`src/rtl/arb_mux_n_to_1.sv`:
```
// rtl/arb_mux_n_to_1.sv - round-robin, packet-locking N:1 stream mux with registered output
module arb_mux_n_to_1 #(
  parameter int N = 8,
  parameter int W = 8
) (
  input  logic                 clk,
  input  logic                 rst_n,
  input  logic [N-1:0]         in_valid,
  input  logic [N*W-1:0]       in_data,
  input  logic [N-1:0]         in_last,
  output logic [N-1:0]         in_ready,
  output logic                 out_valid,
  output logic [W-1:0]         out_data,
  output logic                 out_last,
  output logic [$clog2(N)-1:0] out_sel,
  input  logic                 out_ready
);

  localparam int SW = $clog2(N);

  typedef enum logic {
    ST_IDLE   = 1'b0,
    ST_LOCKED = 1'b1
  } state_t;

  state_t        state;
  state_t        state_nxt;
  logic [SW-1:0] rr_ptr;
  logic [SW-1:0] rr_ptr_nxt;
  logic [SW-1:0] lock_idx;
  logic [SW-1:0] lock_idx_nxt;

  logic [SW-1:0] gnt_idx;
  logic          gnt_found;
  logic [W-1:0]  gnt_data;
  logic          gnt_last;
  logic          load_en;
  logic          xfer;
  int            scan_idx;
  logic [SW-1:0] cand;

  // Candidate lane: the locked lane mid-packet, else first valid lane at or after rr_ptr (wrapping)
  always_comb begin
    gnt_idx   = rr_ptr;
    gnt_found = 1'b0;
    scan_idx  = 0;
    cand      = '0;
    if (state == ST_LOCKED) begin
      gnt_idx   = lock_idx;
      gnt_found = in_valid[lock_idx];
    end else begin
      for (int k = 0; k < N; k++) begin
        scan_idx = int'(rr_ptr) + k;
        if (scan_idx >= N) begin
          scan_idx = scan_idx - N;
        end
        cand = SW'(scan_idx);
        if (!gnt_found && in_valid[cand]) begin
          gnt_found = 1'b1;
          gnt_idx   = cand;
        end
      end
    end
  end

  // Handshake: the output register may take a beat when empty or draining this cycle
  always_comb begin
    gnt_data = in_data[gnt_idx*W +: W];
    gnt_last = in_last[gnt_idx];
    load_en  = !out_valid || out_ready;
    xfer     = rst_n && load_en && gnt_found;
    in_ready = xfer ? (N'(1) << gnt_idx) : '0;
  end

  // Arbiter next state: lock on a non-last beat, release and advance rr_ptr on a last beat
  always_comb begin
    state_nxt    = state;
    rr_ptr_nxt   = rr_ptr;
    lock_idx_nxt = lock_idx;
    if (xfer) begin
      if (gnt_last) begin
        state_nxt  = ST_IDLE;
        rr_ptr_nxt = (gnt_idx == SW'(N-1)) ? '0 : gnt_idx + SW'(1);
      end else begin
        state_nxt    = ST_LOCKED;
        lock_idx_nxt = gnt_idx;
      end
    end
  end

  // Arbiter state register
  always_ff @(posedge clk) begin
    if (!rst_n) begin
      state    <= ST_IDLE;
      rr_ptr   <= '0;
      lock_idx <= '0;
    end else begin
      state    <= state_nxt;
      rr_ptr   <= rr_ptr_nxt;
      lock_idx <= lock_idx_nxt;
    end
  end

  // Output register: load on input transfer, empty on drain without refill, otherwise hold
  always_ff @(posedge clk) begin
    if (!rst_n) begin
      out_valid <= 1'b0;
      out_data  <= '0;
      out_last  <= 1'b0;
      out_sel   <= '0;
    end else if (xfer) begin
      out_valid <= 1'b1;
      out_data  <= gnt_data;
      out_last  <= gnt_last;
      out_sel   <= gnt_idx;
    end else if (out_ready) begin
      out_valid <= 1'b0;
    end
  end

endmodule

```
`config.mk`:
```
export PLATFORM = ihp-sg13g2
export DESIGN_NAME = arb_mux_n_to_1
export DESIGN_NICKNAME = d
export VERILOG_FILES = /design/src/rtl/arb_mux_n_to_1.sv
export SDC_FILE = /design/constraint.sdc
export NUM_CORES = 1
export LEC_CHECK = 0
export BUFFER_PORTS_ARGS = -buffer_cell sg13g2_buf_4
export CAP_MARGIN = 20
export CORE_MARGIN = 20
export CORE_UTILIZATION = 55
export DETAILED_ROUTE_END_ITERATION = 7
export PLACE_DENSITY = 0.86
export SKIP_LAST_GASP = 1
export SYNTH_ARGS = -nofsm -noshare
export SYNTH_HDL_FRONTEND = slang
export SYNTH_SLANG_ARGS = --single-unit
```
`constraint.sdc`:
```
create_clock -name clk -period 4.3 [get_ports clk]
set_clock_uncertainty 0.15 [all_clocks]
set_input_delay 0 -clock clk [delete_from_list [all_inputs] [get_ports clk]]
set_output_delay 0 -clock clk [all_outputs]
set_load 0.01 [all_outputs]
```
==> results of run 1 <==
-- registers in the layout (all words and copies together) (netlist names) --
| name | count |
|---|---|
| out_data | 8 |
| lock_idx | 3 |
| out_sel | 3 |
| rr_ptr | 3 |
| out_last | 1 |
| out_valid | 1 |
| state | 1 |
-- power groups by stage --
| stage | clock, mW | combinational [mW] | sequential (mW) |
|---|---|---|---|
| 2_1_floorplan | 0 | 1.01 | 0.383 |
| 5_1_grt | 0.0892 | 1.29 | 0.398 |
| 3_5_place_dp | 0 | 1.21 | 0.396 |
| 3_3_place_gp | 0 | 1.17 | 0.393 |
| 4_1_cts | 0.0837 | 1.21 | 0.393 |
| 6_report | 0.0822 | 1.22 | 0.393 |
-- per-layer routing --
metal	up-vias	track usage, %
Metal1	1397	-
Metal2	1340	29.4
Metal3	130	13.9
Metal4	2	0.446
Metal5	-	0
-- worst reg2reg max path: cells and delay by family, from the launching register on --
kind            cells  stage delay, ps
compound gates      3             700
buf+inv             3             750
flops               1             280
simple gates        2             360
mux                 4             920
-- placed cells by master (no fill, tap or decap), types with 5 or more instances in the layout --
cell,instances
sg13g2_a21o_1,15
sg13g2_a21oi_1,13
sg13g2_a221oi_1,5
sg13g2_a22oi_1,6
sg13g2_and2_1,17
sg13g2_buf_1,30
sg13g2_buf_4,108
sg13g2_dfrbpq_1,20
sg13g2_inv_1,18
sg13g2_mux2_1,44
sg13g2_mux4_1,27
sg13g2_nand2_1,13
sg13g2_nand2b_1,8
sg13g2_nand3_1,10
sg13g2_nor2_1,22
sg13g2_nor2b_1,7
sg13g2_o21ai_1,15
sg13g2_tiehi,20
-- cell families after synthesis --
family | synth area share, %
simple gates | 18.7
compound gates | 11.7
flops | 19.7
other cells | 0.146
mux | 37.5
xor+xnor | 1.46
buf+inv | 10.9
-- area by class of cell --
| type | instances | area share, % |
|---|---|---|
| Clock buffer | 5 | 1.11 |
| Sequential cell | 20 | 15.0 |
| Multi-Input combinational cell | 233 | 52.8 |
| Inverter | 21 | 2.00 |
| Tie cell | 20 | 2.22 |
| Timing Repair Buffer | 136 | 26.9 |
-- worst max path at each step --
stage	end	slack [ps]	depth (start not counted)
global placement	rr_ptr[1]	1150	12
CTS	rr_ptr[2]	1030	12
global route	rr_ptr[2]	860	12
detailed placement	rr_ptr[2]	1040	12
floorplan	rr_ptr[2]	1990	12
finish	rr_ptr[2]	1020	12
==> run summary, run 1 <==
Clock share of power - 4.9%
DIE WIDTH - 135 um
Cell seen most often among critical-path stages - sg13g2_buf_1
Outcome - completed
Post-DR vias/cell - 6.60
Total number of vias - 2869
Power after layout - 1.69 mW
CP Class - reg2reg
Type of element launching the critical path - register
Leakage Power - 181 nW
Worst min-delay path startpoint - in_data[50]
Hold_ws - 116 ps
Root buffer cell - sg13g2_buf_4
Half-perimeter wire length after placement - 12200 um
Commonest cells post-synth - sg13g2_mux2_1, sg13g2_mux4_1, sg13g2_nor2_1
Leading cell type by number of instances after synthesis - sg13g2_mux2_1
Setup Viol. Count Final - 0
Data arrival time at the worst-slack endpoint - 3200 ps
Inserted Diodes - 0
Standard cell with the maximum stage delay on the critical path - sg13g2_a22oi_1
Slew HR - 79.3%
Maximum count of clock buffers along a single path - 2
Hold path depth - 4
Iteration-0 DRC count of the detailed router - 219
Number of placed cells counting well taps - 427
Placed inst area - 0.00642 mm^2
Flop-to-flop setup slack - 1020 ps
Slew Viols, Final - 0
Footprint of the flip-flops and latches - 980 um^2
Largest delay share family, worst path - multiplexers
Synth top area share - 20.6%
Reg-to-reg startpoint - rr_ptr[1]
Worst-path cell chain - buf_1 > buf_1 > mux2_1 > mux4_1 > nor3_2 > and4_2 > a221oi_1 > a22oi_1 > buf_1 > mux4_1 > a22oi_1 > mux2_1
Critical path capture point type - register
Fraction of the cycle the final worst path needs - 76.2%
Antenna violations before repair - 0
Slew @ Worst Pin - 520 ps
Detailed-route wire length - 14000 um
Worst setup timing slack at the placement stage - 1040 ps
Total number of H-tree levels - 2
Total power divided by cell area - 259 mW/mm^2
Number of top-level pins - 104
Final hold violation count - 0
GR Overflow Total - 0
Number of distinct library cells after synthesis - 38
Routability Congestion - 0.619
P_sw - 0.596 mW
Share of cells above drive strength 1 - 27.4%
Crit-path max cell delay - 420 ps
Vias in the first global route - 2862
Cell Int Power - 1.10 mW
Area used by multi-input combinational logic - 0.00345 mm^2
Share of total power in sequential cells - 23.2%
Setup crit start - rr_ptr[1]
Final critical delay including setup and external delays - 3280 ps
Cell taking the most area after synthesis - sg13g2_mux4_1
Wire length on Metal3 - 5180 um
Count of buffer and inverter cells on the critical path - 3
Fill cells - 377
Overall global routing resource usage - 10.4%
Routed wire length per instance - 32.1 um
End point of the most critical hold path - out_data[2]
TritonCTS clock tree - built
Antenna violation net count after detailed routing - 0
Count of synthesis-stage warnings from yosys - 1
Reg-to-Reg End - rr_ptr[2]
Worst hold path class - in2reg
Maximum clock frequency - 305 MHz
Area added between synthesis and finish - 31.3%
CTS Hold Bufs - 3
Sinks on the clock net - 20
Vertical die dimension - 135 um
Tap cell count - 0
Core Area - 0.00858 mm^2
Part of the Yosys area used for sequential elements - 19.7%
Skew-Pair Late Insertion Delay - 190 ps
Primary flip-flop cell chosen by synthesis mapping - sg13g2_dfrbpq_1
Synthesized instance count - 306
Final non-filler cell area - 0.00654 mm^2
Mean instance size in the synthesized netlist - 16.3 um^2
Total number of nets in the final design - 520
Largest net degree at the start of global routing - 9
Area of the die - 0.0183 mm^2
Logic gate share of total power - 72.0%
Non-filler instance count after layout - 435
Post-CTS setup buffers - 0
Residual DRC count - 0
Pins over their fanout limit - 0
Port Buffer Count - 103
Proportion of total power due to net switching - 35.2%
Clock buffers created by TritonCTS - 5
Largest fanout of any net on the critical path - 8
RSZ-0062 raised after global routing - false
Clock transition at the registers of the reported paths - 40 ps
Highest metal layer with signal wires - Metal5
Combined area of all synthesized cells - 0.00498 mm^2
Reg2reg path depth - 12
Req. time, crit path - 4220 ps
Total Neg Setup Slack - 0 ps
Utilization after layout - 76.3%
Maxcap violations - 0
Number of search-and-repair iterations in the first detailed-routing pass - 4
Starting utilization of the core area - 58.1%
Flip-flop and latch count after synthesis - 20
Number of cell rows - 24
Worst setup margin - 1020 ps
Post-route Metal2 wirelength - 7870 um
Worst IR drop on VDD - 1.95 mV
Global-route wire length before repair - 20800 um
Metal4 routed wirelength - 867 um
Biggest area contributors in the synthesized netlist - sg13g2_mux4_1, sg13g2_dfrbpq_1, sg13g2_mux2_1, sg13g2_a21o_1, sg13g2_nor2_1
Total of cells resized after clock tree synthesis - 0
Power figures use the tool's default switching activity.
==> run 2: changes to the inputs <==
ABC_AREA = 1   (was default)
CORE_UTILIZATION = 46   (was 55)
PLACE_DENSITY = 0.8   (was 0.86)
clock period = 2.7 ns   (was 4.3 ns; I/O delays follow)
==> run 2 against run 1 <==
Compared with the run above: the flow now finishes with violations (negative hold slack); largest power group unchanged; die area fell by 4.0%; first-iteration DRC count rose by 12%; critical endpoint is now in_ready[2]; clock power rose by 65%; synthesized area fell by 21%; core utilization rose by 2.8 points; sequential share of layout area rose by 0.51 points; synthesized cell count rose by 20%; clock-buffer cell count did not move; sequential cell count did not move.
==> run summary, run 2 <==
Worst IR drop on VDD - 7.54 mV
Antenna violations before repair - 0
Starting utilization of the core area - 49.1%
Req. time, crit path - 2550 ps
Iteration-0 DRC count of the detailed router - 246
Clock buffers created by TritonCTS - 5
Half-perimeter wire length after placement - 10800 um
Total power divided by cell area - 425 mW/mm^2
Max reg flops - 8
Final non-filler cell area - 0.00634 mm^2
Pins over their fanout limit - 0
Data arrival time at the worst-slack endpoint - 2410 ps
TritonCTS clock tree - built
Area of the die - 0.0176 mm^2
Hold_ws - -1.56 ps
Overall global routing resource usage - 10.5%
Vertical die dimension - 132 um
Final hold violation count - 1
Slew @ Worst Pin - 191 ps
Largest fanout of any net on the critical path - 6
Slew HR - 92.4%
Largest net degree at the start of global routing - 9
Critical path capture point type - output pin
Combined area of all synthesized cells - 0.00394 mm^2
Port Buffer Count - 103
Violated checks - negative hold slack
Highest-count cells in the layout ignoring fill and taps - sg13g2_buf_4, sg13g2_nand2_1, sg13g2_nand3_1
Tap cell count - 0
Skew-Pair Late Insertion Delay - 190 ps
CP Class - reg2out
Residual DRC count - 0
Maxcap violations - 0
Part of the Yosys area used for sequential elements - 24.9%
DIE WIDTH - 132 um
Maximum count of clock buffers along a single path - 2
Total number of nets in the final design - 634
Slew Viols, Final - 0
Most common library cell in the layout ignoring fill and taps - sg13g2_buf_4
Mean instance size in the synthesized netlist - 10.8 um^2
Synthesized instance count - 366
Post-DR vias/cell - 5.72
Total number of H-tree levels - 2
Fill cells - 375
Detailed-route wire length - 13800 um
Inserted Diodes - 0
Primary flip-flop cell chosen by synthesis mapping - sg13g2_dfrbpq_1
Final critical delay including setup and external delays - 2560 ps
Type of element launching the critical path - register
Count of synthesis-stage warnings from yosys - 1
Antenna violation net count after detailed routing - 0
Fraction of the cycle the final worst path needs - 94.7%
Clock transition at the registers of the reported paths - 40 ps
Sinks on the clock net - 20
Leakage Power - 157 nW
Area added between synthesis and finish - 61.1%
Worst hold path class - in2reg
Placed inst area - 0.00569 mm^2
Share of cells above drive strength 1 - 28.4%
Setup Viol. Count Final - 0
Maximum clock frequency - 391 MHz
Flip-flop and latch count after synthesis - 20
Outcome - finished with violations
Utilization after layout - 79.1%
Number of cell rows - 23
Biggest area contributors in the synthesized netlist - sg13g2_dfrbpq_1, sg13g2_nand2_1, sg13g2_nand3_1, sg13g2_a22oi_1, sg13g2_nor2_1
Global-route wire length before repair - 20700 um
Routed wire length per instance - 25.1 um
Power after layout - 2.70 mW
Flop-to-flop setup slack - 190 ps
Root buffer cell - sg13g2_buf_4
Number of search-and-repair iterations in the first detailed-routing pass - 5
Number of top-level pins - 104
Number of distinct library cells after synthesis - 28
Vias in the first global route - 3139
Cell taking the most area after synthesis - sg13g2_dfrbpq_1
Synth top area share - 24.9%
Total number of vias - 3140
Leading cell type by number of instances after synthesis - sg13g2_nand2_1
Largest register by flop count - out_data
GR Overflow Total - 0
Core Area - 0.00801 mm^2
Routability Congestion - 0.615
Commonest cells post-synth - sg13g2_nand2_1, sg13g2_nand3_1, sg13g2_inv_1
run 2: cell count changes in the layout (fill, tap and decap cells not counted), moves of 11 or more:
cell                  before  now
sg13g2_buf_2               0   12
sg13g2_a22oi_1             6   21
sg13g2_nand2_2             1   12
sg13g2_nand3_1            10   66
sg13g2_a21o_1             15    0
sg13g2_and2_1             17    1
sg13g2_mux2_1             44    0
sg13g2_mux4_1             27    0
sg13g2_dlygate4sd3_1       3   20
sg13g2_nand2_1            13  105
run 2: routing by layer:
layer   track usage, %  up-vias  wire length (um)
Metal5               0        -                11
Metal4           0.323        2               714
Metal3            16.6      133              6020
Metal2            26.6     1415              7020
Metal1               -     1590                 -
run 2: cell type report:
cell class / count / area [um^2] / share of cell area [%]
clock buffers: 5 / 72.6 / 1.14
inverters: 28 / 165 / 2.60
multi-input cells: 301 / 2690 / 42.4
flip-flops and latches: 20 / 982 / 15.5
tie cells: 20 / 145 / 2.29
repair buffers: 175 / 2280 / 36.0
run 2: repair_timing:
action,4_1_cts,5_1_grt
gates cloned,0,0
hold buffers,20,0
endpoints found under the hold margin,10,0
setup buffers,1,21
resized for setup,0,23
pin swaps,0,15
endpoints found under the setup margin,1,24
run 2: critical path, cell delays in order, from the launching register on:
cell and delay, ps:
sg13g2_dfrbpq_1 250, sg13g2_buf_1 160, sg13g2_xnor2_1 150, sg13g2_buf_1 120
sg13g2_nand3_1 120, sg13g2_o21ai_1 60, sg13g2_inv_1 100, sg13g2_nor4_2 180
sg13g2_buf_1 140, sg13g2_a21oi_1 90, sg13g2_nand2_2 60, sg13g2_a21oi_2 80
sg13g2_buf_2 120, sg13g2_nor2_2 130, sg13g2_buf_1 160, sg13g2_inv_1 60
sg13g2_nor2_1 110, sg13g2_buf_4 140
run 2: path summary, 6_finish.rpt:
| check | startpoint | depth (start not counted) | to |
|---|---|---|---|
| max reg2reg | rr_ptr[1] | 18 | out_data[6] |
| min reg2reg | out_sel[1] | 2 | out_sel[1] |
| min | in_data[55] | 5 | out_data[7] |
| max | rr_ptr[1] | 17 | in_ready[2] |
run 2: per-stage QoR:
stage | TNS [ps] | cells | setup WS [ps]
after global routing | -193 | 549 | -57.1
after CTS | 0 | 528 | 36.9
after global placement | 0 | 502 | 83.5
final | 0 | 549 | 143
after floorplan | 0 | 385 | 500
after detailed placement | 0 | 502 | 14.0
run 2: cells by family (layout without fill, tap and decap cells):
group | after synthesis | count (layout) | synth area share [%]
DFF | 20 | 20 | 24.9
buffers and inverters | 44 | 208 | 7.52
and+or+nand+nor | 244 | 244 | 51.9
xor gates and xnor gates | 6 | 6 | 2.21
other | 1 | 20 | 0.184
AOI/OAI and AO/OA | 51 | 51 | 13.3
run 2: power breakdown:
part | total, mW | internal [mW] | switching (mW)
logic | 1.97 | 0.811 | 1.15
clock network | 0.136 | 0.0682 | 0.0681
registers | 0.594 | 0.546 | 0.0482
==> run 3: changes to the inputs <==
ABC_AREA = default   (was 1)
CORE_UTILIZATION = 49   (was 46)
PLACE_DENSITY = 0.81   (was 0.8)
==> run 3 against run 2 <==
Compared with the run above: the flow now finishes without violations; hold slack gained 120 ps; core utilization shrank 7.3 points; first-iteration DRC count shrank 17%; critical endpoint is now out_data[7].
==> run summary, run 3 (same netlist as run 1, synthesis figures left out) <==
DIE WIDTH - 141 um
Highest-count cells in the layout ignoring fill and taps - sg13g2_buf_4, sg13g2_mux2_1, sg13g2_mux4_1, sg13g2_buf_1, sg13g2_nor2_1
Routed wire length per instance - 31.3 um
Non-filler instance count after layout - 450
Leakage Power - 222 nW
Vias in the first global route - 2967
Wire length on Metal3 - 5530 um
Inserted Diodes - 0
Vertical die dimension - 141 um
Reg-to-reg startpoint - rr_ptr[1]
Routability Congestion - 0.609
Worst min-delay path startpoint - in_data[57]
Worst hold path class - in2reg
Max reg flops - 8
Reg-to-Reg End - out_data[7]
Antenna violations before repair - 0
Data arrival time at the worst-slack endpoint - 2500 ps
Starting utilization of the core area - 52.6%
Tap cell count - 0
Fill cells - 462
GR Overflow Total - 0
Busiest layer in global routing - Metal2
Post-DR vias/cell - 6.45
Metal4 global-route usage - 0.404%
Slew HR - 89.7%
Hold path depth - 4
Total number of vias - 2902
Slew Viols, Final - 0
TritonCTS clock tree - built
Half-perimeter wire length after placement - 11900 um
Number of placed cells counting well taps - 438
Metal2 usage in global routing - 26.3%
Total Neg Setup Slack - 0 ps
Skew-Pair Late Insertion Delay - 190 ps
Critical path capture point type - register
Pins over their fanout limit - 0
Clock transition at the registers of the reported paths - 40 ps
Iteration-0 DRC count of the detailed router - 203
Number of cell rows - 25
Number of search-and-repair iterations in the first detailed-routing pass - 4
Outcome - completed
Detailed-route wire length - 14100 um
Total number of H-tree levels - 2
Metal3 track demand over resource in global routing - 13.6%
Total number of nets in the final design - 535
Maximum count of clock buffers along a single path - 2
Reg2reg path depth - 18
Slew @ Worst Pin - 259 ps
Setup Viol. Count Final - 0
Antenna violation net count after detailed routing - 0
Number of top-level pins - 104
Core Area - 0.00948 mm^2
Area of the die - 0.0198 mm^2
Overall global routing resource usage - 9.66%
Largest fanout of any net on the critical path - 7
Share of cells above drive strength 1 - 31.3%
Port Buffer Count - 103
Sinks on the clock net - 20
Most common library cell in the layout ignoring fill and taps - sg13g2_buf_4
Flop-to-flop setup slack - 120 ps
Total power divided by cell area - 421 mW/mm^2
Global-route wire length before repair - 21400 um
Maxcap violations - 0
Worst IR drop on VDD - 3.22 mV
Metal4 routed wirelength - 622 um
Utilization after layout - 71.8%
Area used by multi-input combinational logic - 0.00346 mm^2
Maximum clock frequency - 388 MHz
CP Class - reg2reg
Post-route Metal2 wirelength - 7930 um
Fraction of the cycle the final worst path needs - 95.4%
Largest net degree at the start of global routing - 9
Clock buffers created by TritonCTS - 5
Largest register by flop count - out_data
End point of the most critical hold path - out_data[1]
Req. time, crit path - 2620 ps
Final critical delay including setup and external delays - 2580 ps
Root buffer cell - sg13g2_buf_4
Type of element launching the critical path - register
Footprint of the flip-flops and latches - 985 um^2
RSZ-0062 raised after global routing - false
Final hold violation count - 0
Area added between synthesis and finish - 36.5%
Residual DRC count - 0
Hold_ws - 116 ps
[run 3: cell count changes in the layout (fill, tap and decap cells not counted), moves of 11 or more]
cell | before | now
sg13g2_nand3_1 | 66 | 10
sg13g2_a21o_1 | 0 | 15
sg13g2_dlygate4sd3_1 | 20 | 3
sg13g2_a22oi_1 | 21 | 6
sg13g2_mux4_1 | 0 | 27
sg13g2_and2_1 | 1 | 17
sg13g2_nand2_1 | 105 | 13
sg13g2_nand2_2 | 12 | 1
sg13g2_mux2_1 | 0 | 44
[run 3: area by class of cell]
cell class | instances | area share (%)
Multi-Input combinational cell | 233 | 50.8
Sequential cell | 20 | 14.5
Inverter | 21 | 1.97
Clock buffer | 5 | 1.07
Timing Repair Buffer | 151 | 29.6
Tie cell | 20 | 2.13
[run 3: per-layer routing]
metal	vias up	share of wire [%]
Metal5	-	0
Metal2	1376	56
Metal1	1418	-
Metal3	108	39
Metal4	0	4.4
[run 3: how the worst max path moves through the flow]
stage                     startpoint     endpoint  slack [ps]  depth (start not counted)
after floorplan            rr_ptr[0]    rr_ptr[2]         390                         12
after global placement     rr_ptr[1]  out_data[0]          30                         16
after detailed placement   rr_ptr[1]  out_data[4]         -90                         16
after CTS                  rr_ptr[1]  out_data[4]           2                         16
after global routing       rr_ptr[0]  out_data[3]           2                         16
final                      rr_ptr[1]  out_data[7]         120                         18
[run 3: report_power, final]
group	total, mW	internal (mW)	switching, mW
Clock	0.138	0.0682	0.0692
Combinational	2.10	1.25	0.846
Sequential	0.626	0.559	0.0664
Total	2.86	1.88	0.982
[run 3: worst max-delay path: stages, from the launching register on]
cell             delay, ps
sg13g2_dfrbpq_2        220
sg13g2_buf_4           110
sg13g2_buf_2           100
sg13g2_buf_2           110
sg13g2_buf_2           110
sg13g2_nand3b_1         60
sg13g2_nand3_1          80
sg13g2_a221oi_1        180
sg13g2_o21ai_1         130
sg13g2_buf_1           100
sg13g2_nand3_1          50
sg13g2_nand4_1         160
sg13g2_a22oi_1         160
sg13g2_buf_8           120
sg13g2_buf_4           120
sg13g2_buf_4           120
sg13g2_mux4_1          140
sg13g2_mux2_1          120
sg13g2_a21o_1          110
[run 3: per-stage QoR]
stage / instance area (um^2) / setup WS (ps) / power, mW
floorplan: 5120 / 385 / 2.21
global route: 6810 / 1.67 / 3.00
global placement: 6590 / 25.3 / 2.59
finish: 6810 / 124 / 2.86
detailed placement: 6590 / -85.7 / 2.64
CTS: 6720 / 2.11 / 2.79
[run 3: what timing repair did]
| item | 4_1_cts | 5_1_grt |
|---|---|---|
| pin swaps | 1 | 6 |
| hold endpoints to repair | 6 | 0 |
| setup buffers | 0 | 4 |
| hold buffers | 3 | 0 |
| endpoints found under the setup margin | 13 | 23 |
| cloned | 0 | 0 |
| gates resized for setup | 4 | 10 |
